==> src/rtl/approx_mult_err_engine.sv <==
// Error-characterisation engine for an external approximate multiplier.
// Issues operand pairs, pairs each dut_y with an exact product and accumulates error metrics.
module approx_mult_err_engine #(
    parameter int              N         = 16,
    parameter int              DUT_LAT   = 0,
    parameter logic [2*N-1:0]  LFSR_TAPS = 32'h80200003
) (
    input  logic               clk,
    input  logic               rst,
    input  logic               start,
    input  logic               abort,
    input  logic               mode,
    input  logic [2*N-1:0]     seed,
    input  logic [2*N:0]       num_samples,
    output logic [N-1:0]       dut_a,
    output logic [N-1:0]       dut_b,
    input  logic [2*N-1:0]     dut_y,
    output logic               busy,
    output logic               done,
    output logic [2*N:0]       vec_count,
    output logic [2*N:0]       err_count,
    output logic [4*N-1:0]     sae,
    output logic [2*N-1:0]     max_ed
);

    localparam int PW = 2 * N;

    typedef enum logic [1:0] {IDLE, RUN, DRAIN, DONE} state_t;

    state_t          state_q, state_d;
    logic            mode_r;
    logic [PW:0]     rem_r;
    logic [PW-1:0]   lfsr_r;
    logic [PW-1:0]   lfsr_nxt;
    logic [PW-1:0]   seed_eff;
    logic            vld_p0;
    logic            launch, issue_next, stop_issue, flush, last_vec;

    logic [N-1:0]    a_al, b_al;
    logic            vld_al, dly_busy;

    logic [PW-1:0]   y_p1, exact_p1;
    logic            vld_p1;
    logic [PW-1:0]   ed_p2;
    logic            vld_p2;

    function automatic logic [PW-1:0] lfsr_step(input logic [PW-1:0] v);
        lfsr_step = v[0] ? ((v >> 1) ^ LFSR_TAPS) : (v >> 1);
    endfunction

    function automatic logic [PW-1:0] abs_diff(input logic [PW-1:0] x, input logic [PW-1:0] y);
        abs_diff = (x >= y) ? (x - y) : (y - x);
    endfunction

    assign seed_eff = (seed == '0) ? '1 : seed;
    assign lfsr_nxt = lfsr_step(lfsr_r);
    assign last_vec = mode_r ? (rem_r == '0) : (&{dut_a, dut_b});
    assign busy     = (state_q == RUN) || (state_q == DRAIN);
    assign done     = (state_q == DONE);

    always_ff @(posedge clk) begin
        if (rst) state_q <= IDLE;
        else     state_q <= state_d;
    end

    always_comb begin
        state_d    = state_q;
        launch     = 1'b0;
        issue_next = 1'b0;
        stop_issue = 1'b0;
        flush      = 1'b0;
        case (state_q)
            IDLE, DONE: begin
                if (start && !abort) begin
                    launch  = 1'b1;
                    state_d = (mode && (num_samples == '0)) ? DONE : RUN;
                end
            end
            RUN: begin
                if (abort) begin
                    flush   = 1'b1;
                    state_d = IDLE;
                end else if (last_vec) begin
                    stop_issue = 1'b1;
                    state_d    = DRAIN;
                end else begin
                    issue_next = 1'b1;
                end
            end
            DRAIN: begin
                if (abort) begin
                    flush   = 1'b1;
                    state_d = IDLE;
                end else if (vld_p2 && !vld_p1 && !dly_busy) begin
                    // the vector in stage E is the last one; it lands on the metrics this edge
                    state_d = DONE;
                end
            end
            default: state_d = IDLE;
        endcase
    end

    // Operand source: registered dut_a/dut_b, valid during RUN
    always_ff @(posedge clk) begin
        if (rst) begin
            dut_a  <= '0;
            dut_b  <= '0;
            lfsr_r <= '1;
            mode_r <= 1'b0;
            rem_r  <= '0;
            vld_p0 <= 1'b0;
        end else if (launch) begin
            mode_r <= mode;
            lfsr_r <= seed_eff;
            rem_r  <= num_samples - (PW+1)'(1);
            if (mode) begin
                {dut_a, dut_b} <= seed_eff;
                vld_p0         <= (num_samples != '0);
            end else begin
                {dut_a, dut_b} <= '0;
                vld_p0         <= 1'b1;
            end
        end else if (issue_next) begin
            if (mode_r) begin
                lfsr_r         <= lfsr_nxt;
                {dut_a, dut_b} <= lfsr_nxt;
                rem_r          <= rem_r - (PW+1)'(1);
            end else begin
                {dut_a, dut_b} <= {dut_a, dut_b} + PW'(1);
            end
        end else if (stop_issue || flush) begin
            vld_p0 <= 1'b0;
        end
    end

    // Operand delay line matching the DUT latency
    if (DUT_LAT == 0) begin : g_nolat
        assign a_al     = dut_a;
        assign b_al     = dut_b;
        assign vld_al   = vld_p0;
        assign dly_busy = 1'b0;
    end else begin : g_lat
        logic [N-1:0]       a_sr [DUT_LAT];
        logic [N-1:0]       b_sr [DUT_LAT];
        logic [DUT_LAT-1:0] vld_sr;

        always_ff @(posedge clk) begin
            if (rst || flush) begin
                vld_sr <= '0;
            end else begin
                vld_sr[0] <= vld_p0;
                for (int i = 1; i < DUT_LAT; i++) vld_sr[i] <= vld_sr[i-1];
            end
        end

        always_ff @(posedge clk) begin
            a_sr[0] <= dut_a;
            b_sr[0] <= dut_b;
            for (int i = 1; i < DUT_LAT; i++) begin
                a_sr[i] <= a_sr[i-1];
                b_sr[i] <= b_sr[i-1];
            end
        end

        assign a_al     = a_sr[DUT_LAT-1];
        assign b_al     = b_sr[DUT_LAT-1];
        assign vld_al   = vld_sr[DUT_LAT-1];
        assign dly_busy = |vld_sr;
    end

    // Stage C: capture DUT product and exact product
    always_ff @(posedge clk) begin
        if (rst || flush) vld_p1 <= 1'b0;
        else              vld_p1 <= vld_al;
    end

    always_ff @(posedge clk) begin
        y_p1     <= dut_y;
        exact_p1 <= PW'(a_al) * PW'(b_al);
    end

    // Stage E: absolute error distance
    always_ff @(posedge clk) begin
        if (rst || flush) vld_p2 <= 1'b0;
        else              vld_p2 <= vld_p1;
    end

    always_ff @(posedge clk) begin
        ed_p2 <= abs_diff(y_p1, exact_p1);
    end

    // Stage A: metric accumulation
    always_ff @(posedge clk) begin
        if (rst || launch) begin
            vec_count <= '0;
            err_count <= '0;
            sae       <= '0;
            max_ed    <= '0;
        end else if (vld_p2 && !flush) begin
            vec_count <= vec_count + (PW+1)'(1);
            err_count <= err_count + (PW+1)'(ed_p2 != '0);
            sae       <= sae + (4*N)'(ed_p2);
            if (ed_p2 > max_ed) max_ed <= ed_p2;
        end
    end

endmodule

==> config.mk <==
export PLATFORM = ihp-sg13g2
export DESIGN_NAME = approx_mult_err_engine
export DESIGN_NICKNAME = d
export VERILOG_FILES = /design/src/rtl/approx_mult_err_engine.sv
export SDC_FILE = /design/constraint.sdc
export NUM_CORES = 2
export LEC_CHECK = 0
export ABC_AREA = 1
export BUFFER_PORTS_ARGS = -buffer_cell sg13g2_buf_2
export CORE_MARGIN = 22
export CORE_UTILIZATION = 40
export CTS_BUF_LIST = sg13g2_buf_8
export CTS_CLUSTER_SIZE = 7
export DETAILED_ROUTE_END_ITERATION = 10
export GPL_ROUTABILITY_DRIVEN = 0
export PLACE_DENSITY_LB_ADDON = 0.3
export RECOVER_POWER = 25
export SETUP_SLACK_MARGIN = 0.2
export SLEW_MARGIN = 20
export SYNTH_ARGS = -nofsm -noshare
export SYNTH_HDL_FRONTEND = slang
export SYNTH_SLANG_ARGS = --single-unit
export TNS_END_PERCENT = 100
==> constraint.sdc <==
create_clock -name clk -period 5.33 [get_ports clk]
set_input_delay 0.2665 -clock clk [delete_from_list [all_inputs] [get_ports clk]]
set_output_delay 0.2665 -clock clk [all_outputs]
set_load 0.01 [all_outputs]
* Word level (Yosys, flattened, before mapping)
Cells that the tools add are included.
Word-level totals: memories kept 0, bits of input ports 102, memory bits (read-only) 0, memory bits (writable) 0, word-level logic and storage cells 101, latch bits 0, output and inout bits 196, flip-flop bits (word level) 361
Operators by class: equal/unequal tests 7, order comparisons 2, multiplexer cells 39, div/mod/pow operators 0, shift-type cells 0, bitwise operators 1, reductions and logical operators 27, add/subtract/negate cells 8, $mul 1
Operator list (number):
- $mux W32 | 6
- $mux W16 | 8
- $mux W33 | 3
- $logic_not A33 Y1 | 2
- $sub A33 B1 Y33 const B | 2
- $add A64 B32 Y64 | 1
- $sub A32 B32 Y32 | 2
- $add A33 B1 Y33 | 1
- $add A33 B1 Y33 const B | 1
- $reduce_bool A33 Y1 | 1
- $add A32 B1 Y32 const B | 1
- $ge A32 B32 Y1 | 1
- $gt A32 B32 Y1 | 1
- $logic_not A32 Y1 | 1
- $mul A16 B16 Y32 | 1
- $reduce_and A32 Y1 | 1
- $reduce_bool A32 Y1 | 1
- $mux W1 | 15
- $mux W2 | 6
- $pmux W2 S3 | 1
- $reduce_and A2 Y1 | 3
- $reduce_bool A2 Y1 | 3
- $eq A2 B2 Y1 const B | 2
- $logic_and A1 B1 Y1 | 4
- other kinds (10) | 17

* Logic depth before layout (Yosys ltp)
word-level depth 9, gate-level depth with buffers 66, gate-level depth less buffers 65

* Least setup slack after synthesis
Ideal clock, no wire load.
kind reg-to-reg, start point register state_q[0], end point register vec_count[32], arrival 3.755 ns, cell stages (with the launch flop) 67, path buffers 1, clock period less this slack 3.874 ns, library setup time 0.120 ns, slack 1.456 ns, required time 5.210 ns, cell sequence dfrbpq_1 -> buf_16 -> xor2_1 -> inv_4 -> nor2_2 -> inv_4 -> nand2_2 -> nor2b_1 -> nand2_1 -> inv_4 -> nand2_1 -> inv_4 -> nand2_1 -> inv_4 -> nand2_1 -> inv_4 -> nand2_1 -> inv_4 -> (+31 left out) -> inv_2 -> nand2_1 -> inv_2 -> nand2_2 -> inv_2 -> nand2_1 -> inv_4 -> nand2_1 -> inv_4 -> nand2_1 -> inv_4 -> nand2_2 -> nor2b_2 -> nand2_2 -> nor2b_1 -> nand2_1 -> xor2_1 -> nor2_2
RTL lines:
- from (decl) | line 30 | state_t state_q, state_d;
- from (signal assigned) | line 63 | else state_q <= state_d;
- to (signal assigned) | line 200 | vec_count <= vec_count + (PW+1)'(1);
- to (decl) | line 20 | output logic [2*N:0] vec_count,

==> impl_metrics.xml <==
<?xml version="1.0" encoding="UTF-8"?>
<metrics>
  <group name="status">
    <metric name="status" unit="">finished, final reports clean</metric>
  </group>
  <group name="min_path">
    <metric name="hp-start" unit="">num_samples[0]</metric>
    <metric name="holdPathStages" unit="">4</metric>
    <metric name="holdPathEnd" unit="">rem_r[0]</metric>
    <metric name="hold_path.class" unit="">in2reg</metric>
  </group>
  <group name="synth">
    <metric name="synth_top_area_share" unit="%">31.18</metric>
    <metric name="syn_area" unit="um2">56730</metric>
    <metric name="ys_dominant_reg_cell" unit="">dfrbpq_1</metric>
    <metric name="synth.lib_cells_used.distinct" unit="">38</metric>
    <metric name="yosys-top-cells-area" unit="">dfrbpq_1, nand2_1, xnor2_1</metric>
    <metric name="syn-mean-instance-area" unit="um2">11.94</metric>
    <metric name="post_synth_inst_count" unit="">4753</metric>
    <metric name="yosys.area.top_type" unit="">dfrbpq_1</metric>
    <metric name="postSynthRegisterBits" unit="">361</metric>
    <metric name="synth_warnings" unit="">1</metric>
    <metric name="yosysSeqAreaShare" unit="%">31.18</metric>
  </group>
  <group name="floorplan">
    <metric name="pin_count" unit="">298</metric>
    <metric name="die_area" unit="um2">176900</metric>
    <metric name="tapcell.inserted" unit="">0</metric>
    <metric name="floorplan.core_area" unit="um2">140800</metric>
    <metric name="placement_rows" unit="">99</metric>
    <metric name="start_util" unit="%">40.28</metric>
    <metric name="die_height" unit="um">420.6</metric>
    <metric name="die_w" unit="um">420.6</metric>
  </group>
  <group name="sta">
    <metric name="worst-slew-pin-transition" unit="ps">806.7</metric>
    <metric name="fmax" unit="GHz">0.2276</metric>
    <metric name="setup_repair_after_global_routing_missed_its_margin" unit="">false</metric>
    <metric name="timing.final.setup_violations" unit="">0</metric>
    <metric name="drv_fanout" unit="">0</metric>
    <metric name="postLayoutSetupSlackWorst" unit="ps">935.7</metric>
    <metric name="fin_worst_skew" unit="ps">20.79</metric>
    <metric name="timing.final.max_slew_violations" unit="">0</metric>
    <metric name="holdWs" unit="ps">242.5</metric>
    <metric name="slew_headroom" unit="%">67.83</metric>
    <metric name="post-route-min-period" unit="ps">4394</metric>
    <metric name="hold_viol_final" unit="">0</metric>
    <metric name="fin_setup_tns" unit="ps">0</metric>
    <metric name="fin_crit_sh" unit="%">82.44</metric>
  </group>
  <group name="route">
    <metric name="final_antenna_net_count" unit="">0</metric>
    <metric name="drt_wl_total" unit="um">116100</metric>
    <metric name="detailedRoute.firstIterationViolations" unit="">1244</metric>
    <metric name="dr_total_vias" unit="">29840</metric>
    <metric name="avgRoutedWirePerCell" unit="um">21.22</metric>
    <metric name="dr.pass1.iters" unit="">5</metric>
    <metric name="viasPerCell" unit="">5.452</metric>
    <metric name="drt_drc_violations_left" unit="">0</metric>
  </group>
  <group name="grt">
    <metric name="gr_usage_total" unit="%">8.455</metric>
    <metric name="maximum_number_of_pins_on_one_net_before_global_route_repair" unit="">9</metric>
    <metric name="antenna_violations_before_repair" unit="">0</metric>
    <metric name="grt_pass1_vias" unit="">29860</metric>
    <metric name="global_route.overflow_total" unit="">0</metric>
    <metric name="grt_first_pass_wirelength" unit="um">183900</metric>
  </group>
  <group name="power">
    <metric name="power_density" unit="nW/um2">147.8</metric>
    <metric name="post-layout-total-power" unit="mW">9.302</metric>
    <metric name="ir_worst_vdd" unit="V">0.004158</metric>
    <metric name="power.leakage" unit="nW">5044</metric>
  </group>
  <group name="place">
    <metric name="placed_cell_area" unit="um2">61060</metric>
    <metric name="numPlacedInstances" unit="">5373</metric>
    <metric name="dpl.hpwl" unit="um">97330</metric>
    <metric name="place_ws" unit="ps">1036</metric>
    <metric name="buffers_on_ports" unit="">297</metric>
  </group>
  <group name="worst_setup_path">
    <metric name="cpPeakStageDelay" unit="ps">230</metric>
    <metric name="critical_path_top_delay_cell" unit="">dfrbpq_1</metric>
    <metric name="critical_path.max_fanout" unit="">8</metric>
    <metric name="crit_path_frequent_cell" unit="">nor2_2</metric>
    <metric name="cp-end-kind" unit="">register</metric>
    <metric name="rr_worst_depth" unit="">44</metric>
    <metric name="worst_r2r_startpoint" unit="">state_q[0]</metric>
    <metric name="rrSetupSlack" unit="ps">940</metric>
    <metric name="critPathKind" unit="">reg2reg</metric>
    <metric name="crit_required" unit="ps">5530</metric>
    <metric name="worstReg2RegEnd" unit="">rem_r[32]</metric>
    <metric name="worst_setup_path_start_kind" unit="">register</metric>
    <metric name="arrival" unit="ps">4600</metric>
  </group>
  <group name="clock_tree">
    <metric name="clk_sinks" unit="">361</metric>
    <metric name="cells_resized_by_post_cts_repair" unit="">0</metric>
    <metric name="clock_tree.htree_level_count" unit="">3</metric>
    <metric name="cts_hold_buffers" unit="">32</metric>
    <metric name="cts.repair_timing.setup_buffer_count" unit="">0</metric>
    <metric name="cts_tree" unit="">done</metric>
    <metric name="cts_root_buffer" unit="">buf_8</metric>
    <metric name="clk_pin_slew_worst_paths" unit="ps">30</metric>
    <metric name="cts-buffers-inserted" unit="">61</metric>
    <metric name="clockBufferDepth" unit="">3</metric>
    <metric name="clk_latency" unit="ps">340</metric>
  </group>
  <group name="finish">
    <metric name="final_design_area_no_fill" unit="um2">62920</metric>
    <metric name="finish.net_count" unit="">5570</metric>
    <metric name="finish.utilization" unit="%">44.68</metric>
    <metric name="final_cell_mix" unit="">nand2_1, inv_1, nor2_1</metric>
    <metric name="final_common_cell" unit="">nand2_1</metric>
    <metric name="diodes" unit="">0</metric>
    <metric name="finish.cell_count_without_fillers" unit="">5473</metric>
    <metric name="layout-area-overhead-vs-synth" unit="%">10.92</metric>
    <metric name="layout-drive-gt1-share" unit="%">6.907</metric>
  </group>
  <group name="job">
    <metric name="timing.max_cap.violations" unit="">0</metric>
  </group>
</metrics>
critical path, delay by kind of cell, from the launching register on:
kind	cells	cell delay [ps]
compound gates	2	140
xor+xnor	2	350
buf+inv	12	780
flops	1	230
simple gates	28	2780
flip-flops by register name (all words and copies together) (netlist names), 33 cells and up:
signal	count
vec_count	33
err_count	33
sae	64
rem_r	33
logic make-up (layout without fill, tap and decap cells):
group	Yosys count	after routing	synth area share, %
and+or+nand+nor	2103	2103	30.00
buffers and inverters	904	1264	10.96
AOI/OAI and AO/OA	875	875	14.81
xor gates and xnor gates	508	508	13.00
DFF	361	361	31.18
other	1	361	0.01279
muxes	1	1	0.03199
layer usage:
metal / GRT usage (%) / wire (um)
Metal3: 14.81 / 55390
Metal4: 0.03785 / 3159
Metal5: 0 / 5
Metal2: 19.35 / 57590
layout make-up:
type                    instances  area (um2)
fillers                      9099       77900
tie cells                     361        2620
clock inverters                 3       16.33
multi-input cells            3487       32810
repair buffers                533        4489
inverters                     663        3767
flip-flops and latches        361       17690
clock buffers                  65        1533
report_power, final:
part	switching [mW]	internal [mW]
combinational	2.02	1.26
sequential	0.260	4.13
clock	0.736	0.896
synthesized netlist by cell type, drive strengths merged (120+ instances only):
library cell / n
nand2: 858
inv: 663
nor2: 556
a21oi: 415
dfrbpq: 361
o21ai: 335
xnor2: 299
buf: 241
xor2: 209
nand3: 156
nand2b: 128
nor3: 122
nor2b: 120
worst max path at each step:
stage                           from            end  slack (ps)  depth (start not counted)
after floorplan           state_q[0]  vec_count[32]        1460                         66
after global placement    state_q[0]  vec_count[32]        1200                         65
after detailed placement  state_q[0]      rem_r[32]        1040                         44
after CTS                 state_q[0]      rem_r[32]         980                         44
after global routing      state_q[0]  vec_count[32]         540                         65
final                     state_q[0]      rem_r[32]         940                         44
Note: power is estimated with default switching activity, not from simulation.
